--- src/rtl/ser_pkg.sv ---
// Shared types and constants for the bit serializer.
package ser_pkg;

    localparam int SER_DEFAULT_WIDTH = 8;

    typedef enum logic {
        IDLE  = 1'b0,
        SHIFT = 1'b1
    } ser_state_e;

endpackage

--- src/rtl/bit_serializer.sv ---
// Parallel-to-serial converter: one word in, WIDTH bits out, with a one-entry holding register.
// Latency: first bit on dout the cycle after acceptance; back-to-back words stream with no gap.
// Backpressure: in_ready = !hold_full, so one word can queue behind the word being shifted.
module bit_serializer
    import ser_pkg::*;
#(
    parameter int WIDTH     = SER_DEFAULT_WIDTH,
    parameter bit MSB_FIRST = 1'b1
) (
    input  logic             clk,
    input  logic             rst_n,
    input  logic [WIDTH-1:0] in_data,
    input  logic             in_valid,
    output logic             in_ready,
    output logic             dout,
    output logic             dout_valid,
    output logic             last_bit,
    output logic             busy
);

    localparam int            CW       = $clog2(WIDTH);
    localparam logic [CW-1:0] CNT_LAST = CW'(WIDTH - 1);

    ser_state_e       state_q, state_d;
    logic [CW-1:0]    cnt_q, cnt_d;
    logic [WIDTH-1:0] shift_q, shift_d;
    logic [WIDTH-1:0] hold_q, hold_d;
    logic             hold_full_q, hold_full_d;
    logic             dout_q, dout_d;
    logic             dout_valid_q, dout_valid_d;
    logic             last_bit_q, last_bit_d;

    logic             accept;
    logic             at_last;
    logic             load;
    logic [WIDTH-1:0] load_word;

    function automatic logic first_bit(input logic [WIDTH-1:0] w);
        return MSB_FIRST ? w[WIDTH-1] : w[0];
    endfunction

    // The shift register holds only the bits not yet presented on dout.
    function automatic logic [WIDTH-1:0] drop_bit(input logic [WIDTH-1:0] w);
        return MSB_FIRST ? (w << 1) : (w >> 1);
    endfunction

    assign in_ready = ~hold_full_q;
    assign accept   = in_valid & ~hold_full_q;
    assign at_last  = (state_q == SHIFT) && (cnt_q == CNT_LAST);

    always_comb begin
        state_d      = state_q;
        cnt_d        = cnt_q;
        shift_d      = shift_q;
        hold_d       = hold_q;
        hold_full_d  = hold_full_q;
        dout_d       = dout_q;
        dout_valid_d = dout_valid_q;
        last_bit_d   = last_bit_q;
        load         = 1'b0;
        load_word    = in_data;

        case (state_q)
            IDLE: begin
                if (accept) begin
                    load = 1'b1;
                end
            end
            SHIFT: begin
                if (at_last) begin
                    if (hold_full_q) begin
                        load        = 1'b1;
                        load_word   = hold_q;
                        hold_full_d = 1'b0;
                    end else if (accept) begin
                        load = 1'b1;
                    end else begin
                        state_d      = IDLE;
                        cnt_d        = '0;
                        dout_d       = 1'b0;
                        dout_valid_d = 1'b0;
                        last_bit_d   = 1'b0;
                    end
                end else begin
                    dout_d     = first_bit(shift_q);
                    shift_d    = drop_bit(shift_q);
                    cnt_d      = cnt_q + 1'b1;
                    last_bit_d = (cnt_d == CNT_LAST);
                    if (accept) begin
                        hold_d      = in_data;
                        hold_full_d = 1'b1;
                    end
                end
            end
            default: begin
                state_d = IDLE;
            end
        endcase

        // A new word always starts at bit 0; WIDTH >= 2 so bit 0 is never the last.
        if (load) begin
            state_d      = SHIFT;
            cnt_d        = '0;
            dout_d       = first_bit(load_word);
            shift_d      = drop_bit(load_word);
            dout_valid_d = 1'b1;
            last_bit_d   = 1'b0;
        end
    end

    always_ff @(posedge clk or negedge rst_n) begin
        if (!rst_n) begin
            state_q      <= IDLE;
            cnt_q        <= '0;
            shift_q      <= '0;
            hold_q       <= '0;
            hold_full_q  <= 1'b0;
            dout_q       <= 1'b0;
            dout_valid_q <= 1'b0;
            last_bit_q   <= 1'b0;
        end else begin
            state_q      <= state_d;
            cnt_q        <= cnt_d;
            shift_q      <= shift_d;
            hold_q       <= hold_d;
            hold_full_q  <= hold_full_d;
            dout_q       <= dout_d;
            dout_valid_q <= dout_valid_d;
            last_bit_q   <= last_bit_d;
        end
    end

    assign dout       = dout_q;
    assign dout_valid = dout_valid_q;
    assign last_bit   = last_bit_q;
    assign busy       = (state_q == SHIFT) | hold_full_q;

endmodule

--- config.mk ---
export PLATFORM = asap7
export DESIGN_NAME = bit_serializer
export DESIGN_NICKNAME = d
export VERILOG_FILES = /design/src/rtl/ser_pkg.sv /design/src/rtl/bit_serializer.sv
export SDC_FILE = /design/constraint.sdc
export NUM_CORES = 1
export LEC_CHECK = 0
export BUFFER_PORTS_ARGS = -buffer_cell BUFx4_ASAP7_75t_R
export CAP_MARGIN = 10
export CORE_MARGIN = 1
export CORE_UTILIZATION = 60
export CORNER = BC
export DETAILED_ROUTE_END_ITERATION = 8
export GPL_ROUTABILITY_DRIVEN = 1
export PLACE_DENSITY = 0.9
export SLEW_MARGIN = 0
export SYNTH_ARGS = -nofsm -noshare
export SYNTH_HDL_FRONTEND = slang
export SYNTH_SLANG_ARGS = --single-unit
--- constraint.sdc ---
# times in ps, capacitances in fF
create_clock -name clk -period 290 [get_ports clk]
set_clock_uncertainty 20 [all_clocks]
set_input_delay 87 -clock clk [delete_from_list [all_inputs] [get_ports clk]]
set_output_delay 87 -clock clk [all_outputs]
set_load 10 [all_outputs]
* Word-level counts from Yosys, hierarchy flattened
Index checks and enable logic that the tools add are counted. W data, S select, Z words.
Word-level totals: register bits after elaboration 24, bits in latches 0, memory bits (writable) 0, bits in read-only memories 0, input port bits 11, output and inout port bits 5, memories 0
Cells by class: $add $sub $neg 1, $mul 0, divide/modulo/power cells 0, magnitude comparators 0, equal/unequal tests 7, shift-type cells 0, multiplexer cells 31, bitwise operators 5, reductions and logical operators 9
Operators by type and width (number):
- $mux W8 | 6
- $mux W1 | 19
- $mux W3 | 5
- $eq A3 B3 Y1 const B | 2
- $ne A2 B1 Y1 const B | 3
- $ne A3 B2 Y1 const B | 2
- $reduce_and A3 Y1 | 2
- $reduce_bool A2 Y1 | 3
- $reduce_and A2 Y1 | 2
- $reduce_and A4 Y1 | 1
- $add A3 B1 Y3 const B | 1
- $not A1 Y1 | 3
- $pmux W1 S2 | 1
- $and A1 B1 Y1 | 1
- $logic_and A1 B1 Y1 | 1
- $or A1 B1 Y1 | 1

* Logic depth before layout (Yosys ltp)
Gate-level depths: netlist (run 1).
depth in word-level cells 8, gate-level depth with buffers 7, depth with buffers taken out 4

* Least setup slack after synthesis (run 1)
Ideal clock, no wire load.
path kind register to output, start point register hold_full_q, end point output port busy, arrival time 135.8 ps, required time 183.0 ps, path slack 47.2 ps, cell stages (with the launch flop) 2, path buffers 0, cells stage by stage DFFASRHQNx1 -> NAND2x1
On the way: word-level cells in the longest chain between the ends 1
RTL lines:
- from (decl) | RTL line bit_serializer.sv:28 | logic hold_full_q, hold_full_d;
- from (signal assigned) | RTL line bit_serializer.sv:126 | hold_full_q <= hold_full_d;
- $or A1 B1 Y1 | RTL line bit_serializer.sv:136 | assign busy = (state_q == SHIFT) | hold_full_q;
- to (decl) | RTL line bit_serializer.sv:18 | output logic busy
Every way passes these cells.

* Final worst setup path (run 1)
start point register state_q, end point output port busy
On the way: word-level cells in the longest chain between the ends 1
RTL lines:
- from (decl) | RTL line bit_serializer.sv:24 | ser_state_e state_q, state_d;
- from (signal assigned) | RTL line bit_serializer.sv:122 | state_q <= state_d;
- $or A1 B1 Y1 | RTL line bit_serializer.sv:136
Every way passes these cells.

==> results of run 1 <==
-- how the worst max path moves through the flow --
stage                 endpoint  slack (ps)  cells past startpoint
global route              busy          33                      2
CTS                       busy          38                      2
finish                    busy          38                      2
floorplan                 busy          47                      1
global placement    shift_q[2]          44                      5
detailed placement  shift_q[3]          41                      5
-- synthesized netlist by cell type, types with 2 or more instances --
| library cell | count |
|---|---|
| OA211x2 | 6 |
| AO21x1 | 13 |
| AOI221x1 | 6 |
| BUFx3 | 3 |
| XNOR2x2 | 2 |
| NAND2x1 | 11 |
| INVx1 | 7 |
| NOR2x1 | 11 |
| OAI21x1 | 4 |
| OR3x1 | 3 |
| BUFx6f | 2 |
| DFFASRHQNx1 | 23 |
| OA21x2 | 2 |
-- layout make-up --
type                            instances  area share, %
Clock buffer                            4           1.43
Inverter                                8           1.79
Multi-Input combinational cell         68           36.2
Sequential cell                        23           42.7
Tap cell                               38           5.43
Tie cell                               23           4.93
Timing Repair Buffer                   15           7.51
-- power by group --
group | switching, mW | total [mW] | internal (mW)
clock | 0.0341 | 0.0526 | 0.0185
sequential | 0.0621 | 0.267 | 0.205
combinational | 0.173 | 0.318 | 0.145
total | 0.269 | 0.637 | 0.368
-- logic make-up (layout without fill, tap and decap cells) --
logic type / Yosys count / after routing / synth area share (%)
XOR/XNOR: 2 / 2 / 1.84
AND/OR/NAND/NOR: 33 / 33 / 17.4
flip-flops: 23 / 23 / 50.1
AO/OA/AOI/OAI: 33 / 33 / 23.1
other: 1 / 23 / 0.251
buffers and inverters: 15 / 27 / 7.21
-- routing by layer --
layer	wire length, microns	global-route usage, %	vias up	share of wire (%)
M7	0	0	-	0
M6	0	0	0	0
M5	9	2.12	0	3.2
M4	28	2.08	17	10
M3	146	14.1	75	52
M2	96	15.2	622	34
M1	-	-	415	-
-- flip-flops by register name, indices dropped and copies added, names as in the netlist --
register     flops
dout             1
cnt_q            3
dout_valid       1
state_q          1
hold_full_q      1
hold_q           8
shift_q          7
last_bit         1
-- per-stage QoR --
step	instances	area, sq um	hold slack (ps)	util, %	power, mW
floorplan	129	18.4	16.9	-	0.557
global placement	175	20.1	18.1	73.3	0.579
detailed placement	175	20.1	18.4	73.3	0.587
CTS	179	20.4	18.8	74.4	0.637
global route	179	20.4	20.4	74.4	0.656
finish	179	20.4	18.8	74.4	0.637
-- worst max-delay path, stage by stage (launching register included) --
cell and delay [ps]:
DFFASRHQNx1 67, NAND2x1 15, BUFx4 27
==> impl_metrics.json, run 1 <==
{
  "die_h_microns": 7.38,
  "synth_top_area_share_pct": 50.1,
  "max_freq_mhz": 3970,
  "rows": 19,
  "vias_per_cell": 6.31,
  "hold_class": "reg2reg",
  "setup_slack_ps": 38.0,
  "numClockSinks": 23,
  "finalHoldViolations": 0,
  "syn2layout_area_growth_pct": 17.3,
  "path_clk_slew_ps": 26,
  "multi_input_area_sq_um": 7.38,
  "rsz0062_at_grt": "false",
  "drv_cap": 0,
  "gp_congestion": 0.472,
  "p_leak_nw": 8.77,
  "grt.overflow.total": 0,
  "synth_cells": 107,
  "post_drt_wl_per_cell_microns": 1.57,
  "synthArstFlopShare_pct": 100,
  "min_path_cells": 1,
  "route.vias.total": 1129,
  "grt_max_degree": 24,
  "portBuffers": 15,
  "syn_area_sq_um": 17.4,
  "synth.avg_cell_area_sq_um": 0.163,
  "ys_seq_area_share_pct": 50.1,
  "cts_buffers": 3,
  "cellPowerDensity_nw_per_um2": 31200,
  "htree_levels": 1,
  "postCtsSetupRepairBufs": 0,
  "cp-start-kind": "flop",
  "reg2regPathDepth": 3,
  "critical_path.reg2reg.endpoint": "shift_q[6]",
  "grt_util_all_layers_pct": 6.85,
  "ctsResizeCount": 0,
  "finalCriticalPeriod_ps": 252,
  "drt_iter0_markers": 54,
  "drv_slew": 0,
  "postRouteAntennaNets": 0,
  "critical_path_arrival_ps": 145,
  "fin_crit_sh_pct": 86.9,
  "totalWireLength_microns": 281,
  "ios": 16,
  "core_sq_um": 27.4,
  "grt_pass1_wl_microns": 467,
  "worst_pin_slew_ps": 104,
  "worst_setup_path_end_kind": "primary output",
  "dp_slack_ps": 41.1,
  "synth_top_cell_by_area": "DFFASRHQNx1",
  "hold_buffers": 0,
  "setup_viol": 0,
  "tritoncts": "done",
  "ys_ff_latch": 23,
  "first_global_vias": 1081,
  "cp-startpoint": "state_q",
  "hpwl_microns": 212,
  "slew_headroom_pct": 67.6,
  "finalSetupTns_ps": 0,
  "fin_nets": 153,
  "crit_required_ps": 183,
  "dieArea_sq_um": 54.5,
  "regArea_sq_um": 8.72,
  "synth_warnings": 1,
  "outcome": "finished, final reports clean",
  "path_class": "reg2out",
  "r2r-start": "state_q",
  "antenna_cells": 0,
  "start_util_pct": 63.4,
  "die_x_microns": 7.38,
  "clk_path_buf_depth": 2,
  "hold_end": "last_bit",
  "drive_gt1_share_pct": 24.1,
  "drt_first_pass_iters": 2,
  "ir_drop_v": 0.0128,
  "crit_fanout": 9,
  "cts_root_buf": "BUFx2",
  "synth_cell_type_count": 27,
  "netlist_top_cells_area": "DFFASRHQNx1 (50%), AOI221x1 (7.0%), AO21x1 (6.5%)",
  "r2r_slack_ps": 55,
  "synthFlopType": "DFFASRHQNx1",
  "fillers": 125,
  "drc": 0,
  "clk_latency_ps": 35,
  "min_from": "last_bit",
  "layout_common_cells": "DFFASRHQNx1 (23), TIEHIx1 (23), BUFx4 (15)"
}
No activity file was read; power rests on OpenSTA's default activity.
==> inputs of run 2 (changes only) <==
--- a/config.mk
+++ b/config.mk
@@ -6,7 +6,6 @@
 export NUM_CORES = 1
 export LEC_CHECK = 0
 export BUFFER_PORTS_ARGS = -buffer_cell BUFx4_ASAP7_75t_R
-export CAP_MARGIN = 10
 export CORE_MARGIN = 1
 export CORE_UTILIZATION = 60
 export CORNER = BC
==> constraint.sdc (replaced) <==
# times in ps, capacitances in fF
create_clock -name clk -period 300 [get_ports clk]
set_clock_uncertainty 20 [all_clocks]
set_input_delay 90 -clock clk [delete_from_list [all_inputs] [get_ports clk]]
set_output_delay 90 -clock clk [all_outputs]
set_load 10 [all_outputs]
==> run 2 against run 1 <==
Against the previous run: combinational power down 3%; die area unchanged; utilization up 0.58 points; sequential share of layout area down 0.33 points; worst setup slack better by 4.3 ps; routed wire length down 2.8%; sequential power down 3%; critical path type unchanged; highest routed layer unchanged.
==> impl_metrics.json, run 2 (synthesis results as in run 1) <==
{
  "hpwl_microns": 212,
  "portBuffers": 15,
  "drv_cap": 0,
  "cts_buffers": 3,
  "numClockSinks": 23,
  "core_sq_um": 27.4,
  "finalHoldViolations": 0,
  "dr_wl_m3_microns": 139,
  "drive_gt1_share_pct": 24.1,
  "finalPower_mw": 0.637,
  "ir_drop_v": 0.0121,
  "min_from": "last_bit",
  "die_h_microns": 7.38,
  "drc": 0,
  "gp_congestion": 0.472,
  "largest_reg_flops": 8,
  "critical_path_arrival_ps": 148,
  "path_clk_slew_ps": 29,
  "worst_pin_slew_ps": 102,
  "post_drt_wl_per_cell_microns": 1.53,
  "cp-startpoint": "state_q",
  "cellPowerDensity_nw_per_um2": 31000,
  "top_register": "hold_q",
  "postRouteAntennaNets": 0,
  "p_leak_nw": 8.95,
  "ios": 16,
  "clk_latency_ps": 35,
  "crit_fanout": 9,
  "syn2layout_area_growth_pct": 18.2,
  "totalWireLength_microns": 273,
  "rows": 19,
  "worst_setup_path_end_kind": "primary output",
  "r2r_slack_ps": 63,
  "vias_per_cell": 6.27,
  "rsz0062_at_grt": "false",
  "layout_common_cells": "DFFASRHQNx1 (23), TIEHIx1 (23), BUFx4 (15)",
  "wl_m4_microns": 29,
  "finalSetupTns_ps": 0,
  "antenna_cells": 0,
  "tritoncts": "done",
  "crit_required_ps": 190,
  "fin_nets": 153,
  "grt_pass1_wl_microns": 468,
  "r2r-start": "state_q",
  "setup_viol": 0,
  "fin_crit_sh_pct": 85.9,
  "hold_buffers": 0,
  "max_freq_mhz": 3880,
  "final_util_pct": 75.0,
  "start_util_pct": 63.4,
  "cts_root_buf": "BUFx2",
  "finalCriticalPeriod_ps": 258,
  "grt.overflow.total": 0,
  "drt_iter0_markers": 14,
  "wirelength_m2_microns": 97,
  "outcome": "finished, final reports clean",
  "clk_path_buf_depth": 2,
  "hold_slack_ps": 18.8,
  "path_class": "reg2out",
  "postCtsSetupRepairBufs": 0,
  "route.vias.total": 1122,
  "first_global_vias": 1073,
  "htree_levels": 1,
  "cp-start-kind": "flop",
  "drt_first_pass_iters": 2,
  "dieArea_sq_um": 54.5,
  "grt_max_degree": 24,
  "slew_headroom_pct": 68.2,
  "drv_slew": 0,
  "hold_class": "reg2reg",
  "die_x_microns": 7.38,
  "ctsResizeCount": 0,
  "reg_top3": "hold_q: 8 flops, shift_q: 7 flops, cnt_q: 3 flops",
  "grt_util_all_layers_pct": 6.79
}
## run 2: changes by cell type in the layout (fill, tap and decap cells not counted)
cell,previous run,this run
BUFx12,0,1
BUFx2,4,3
## run 2: worst paths after layout
kind / depth (start not counted) / endpoint
setup / recovery: 2 / busy
max in group asynchronous: 1 / hold_q[1]
hold reg to reg: 1 / last_bit
setup reg to reg: 3 / shift_q[6]
min in group asynchronous: 1 / last_bit
hold / removal: 1 / last_bit
## run 2: layout make-up
class / instances / area, sq um
flip-flops and latches: 23 / 8.72
multi-input cells: 68 / 7.38
fillers: 137 / 6.87
repair buffers: 15 / 1.53
well taps: 38 / 1.11
tie cells: 23 / 1.01
clock buffers: 4 / 0.452
inverters: 8 / 0.365
## run 2: metrics by stage
stage               instances  instance area (sq um)  setup slack, ps
global route              179                   20.6             38.6
detailed placement        175                   20.1             48.2
CTS                       179                   20.6             43.5
global placement          175                   20.1             51.1
floorplan                 129                   18.4             54.2
finish                    179                   20.6             42.3
## run 2: layer usage
| layer | GRT usage, % | share of wire (%) | vias up |
|---|---|---|---|
| M7 | 0 | 0 | - |
| M6 | 0 | 0 | 0 |
| M5 | 1.39 | 2.6 | 0 |
| M4 | 2.39 | 11 | 13 |
| M3 | 14.0 | 51 | 84 |
| M2 | 15.4 | 36 | 610 |
| M1 | - | - | 415 |
## run 2: power by group
part / total [mW] / leakage, nW / internal (mW) / switching [mW]
clock: 0.0710 / 0.359 / 0.0363 / 0.0347
combinational: 0.308 / 5.93 / 0.140 / 0.168
sequential: 0.258 / 2.66 / 0.198 / 0.0605
total: 0.637 / 8.95 / 0.374 / 0.263
## run 2: worst max-delay path, stage by stage (launching register included)
cell and delay (ps):
DFFASRHQNx1 70, NAND2x1 15, BUFx4 27
==> inputs of run 3 (changes only) <==
--- a/config.mk
+++ b/config.mk
@@ -7,11 +7,11 @@
 export LEC_CHECK = 0
 export BUFFER_PORTS_ARGS = -buffer_cell BUFx4_ASAP7_75t_R
 export CORE_MARGIN = 1
-export CORE_UTILIZATION = 60
+export CORE_UTILIZATION = 57
 export CORNER = BC
 export DETAILED_ROUTE_END_ITERATION = 8
 export GPL_ROUTABILITY_DRIVEN = 1
-export PLACE_DENSITY = 0.9
+export PLACE_DENSITY_LB_ADDON = 0.08
 export SLEW_MARGIN = 0
 export SYNTH_ARGS = -nofsm -noshare
 export SYNTH_HDL_FRONTEND = slang
==> constraint.sdc (replaced) <==
# times in ps, capacitances in fF
create_clock -name clk -period 240 [get_ports clk]
set_clock_uncertainty 20 [all_clocks]
set_input_delay 72 -clock clk [delete_from_list [all_inputs] [get_ports clk]]
set_output_delay 72 -clock clk [all_outputs]
set_load 10 [all_outputs]
==> run 3 against run 2 <==
Against the previous run: sequential power grew 17%; worst hold slack better by 0.13 ps; via count grew 0.36%; power is 25% higher; utilization shrank 3.1 points; sequential share of layout area decreased by 1.2 points; routed wire length up 4.4%; count of clock-buffer cells in the layout stayed put; final cell count is 5.6% higher; die area increased by 3.8%; non-clock buffer count rose by 8; clock power shrank 10%; highest routed layer unchanged.
==> impl_metrics.json, run 3 (synthesis results as in run 1) <==
{
  "outcome": "finished, final reports clean",
  "setup_viol": 0,
  "finalSetupTns_ps": 0,
  "fin_nets": 161,
  "path_class": "reg2out",
  "grt.overflow.total": 0,
  "hold_buffers": 0,
  "largest_reg_flops": 8,
  "die_x_microns": 7.52,
  "hpwl_microns": 215,
  "cts_root_buf": "BUFx2",
  "critical_path_arrival_ps": 143,
  "dp_slack_ps": 18.3,
  "finalPower_mw": 0.797,
  "fin_crit_sh_pct": 97.8,
  "rsz0062_at_grt": "false",
  "crit_required_ps": 148,
  "die_h_microns": 7.52,
  "antenna_cells": 0,
  "drv_cap": 0,
  "first_global_vias": 1086,
  "cts_buffers": 3,
  "post_drt_wl_per_cell_microns": 1.51,
  "postRouteAntennaNets": 0,
  "cellPowerDensity_nw_per_um2": 37700,
  "top_register": "hold_q",
  "vias_per_cell": 5.96,
  "setup_slack_ps": 5.36,
  "drt_first_pass_iters": 4,
  "route.vias.total": 1126,
  "worst_setup_path_end_kind": "primary output",
  "clk_path_buf_depth": 2,
  "portBuffers": 15,
  "start_util_pct": 59.1,
  "finalHoldViolations": 0,
  "hold_slack_ps": 19.0,
  "final_util_pct": 71.8,
  "cp-start-kind": "flop",
  "grt_pass1_wl_microns": 487,
  "ir_drop_v": 0.0188,
  "syn2layout_area_growth_pct": 21.6,
  "finalCriticalPeriod_ps": 235,
  "crit_fanout": 7,
  "gp_congestion": 0.500,
  "drt_iter0_markers": 14,
  "numClockSinks": 23,
  "layout_common_cells": "DFFASRHQNx1 (23), TIEHIx1 (23), BUFx4 (15)",
  "grt_util_all_layers_pct": 6.55,
  "postCtsSetupRepairBufs": 1,
  "clk_latency_ps": 35,
  "reg_top3": "hold_q: 8 flops, shift_q: 7 flops, cnt_q: 3 flops",
  "drive_gt1_share_pct": 28.2,
  "dieArea_sq_um": 56.6,
  "totalWireLength_microns": 285,
  "ctsResizeCount": 0,
  "hold_class": "reg2reg",
  "core_sq_um": 29.5,
  "ios": 16,
  "max_freq_mhz": 4260,
  "drv_slew": 0,
  "rows": 20,
  "htree_levels": 1,
  "grt_max_degree": 24,
  "p_leak_nw": 9.45,
  "path_clk_slew_ps": 28,
  "tritoncts": "done",
  "slew_headroom_pct": 85.5,
  "worst_pin_slew_ps": 46.5,
  "drc": 0
}
run 3: final timing paths:
path / start / end / slack, ps / depth (start not counted)
max in group asynchronous: rst_n / shift_q[7] / 168 / 1
min in group asynchronous: rst_n / hold_full_q / 19 / 1
min: last_bit / last_bit / 19 / 1
max: hold_full_q / busy / 5 / 2
max reg2reg: hold_full_q / shift_q[7] / 31 / 4
min reg2reg: last_bit / last_bit / 19 / 1
run 3: layer usage:
| layer | up-vias | wire length, microns | global-route usage [%] |
|---|---|---|---|
| M7 | - | 0 | 0 |
| M2 | 623 | 99 | 14.5 |
| M1 | 431 | - | - |
| M4 | 11 | 26 | 1.73 |
| M3 | 61 | 151 | 13.9 |
| M6 | 0 | 0 | 0 |
| M5 | 0 | 8 | 1.91 |
run 3: cell type report:
type	instances	area [sq um]
Multi-Input combinational cell	68	7.38
Tie cell	23	1.01
Timing Repair Buffer	23	2.23
Clock buffer	4	0.292
Tap cell	40	1.17
Sequential cell	23	8.72
Inverter	8	0.365
Fill cell	150	8.30
run 3: critical path: stages (launching register included):
cell         delay (ps)
DFFASRHQNx1          62
NAND2x1              17
BUFx4                27
run 3: through the flow:
step / cell area, sq um / cells
after floorplan: 18.4 / 129
after CTS: 21.2 / 189
final: 21.2 / 189
after detailed placement: 20.8 / 184
after global routing: 21.2 / 189
after global placement: 20.8 / 184
run 3: power breakdown:
group          total [mW]  leakage, nW  internal, mW  switching (mW)
clock              0.0638        0.174        0.0224          0.0415
sequential          0.301         2.67         0.247          0.0538
combinational       0.432         6.61         0.198           0.234
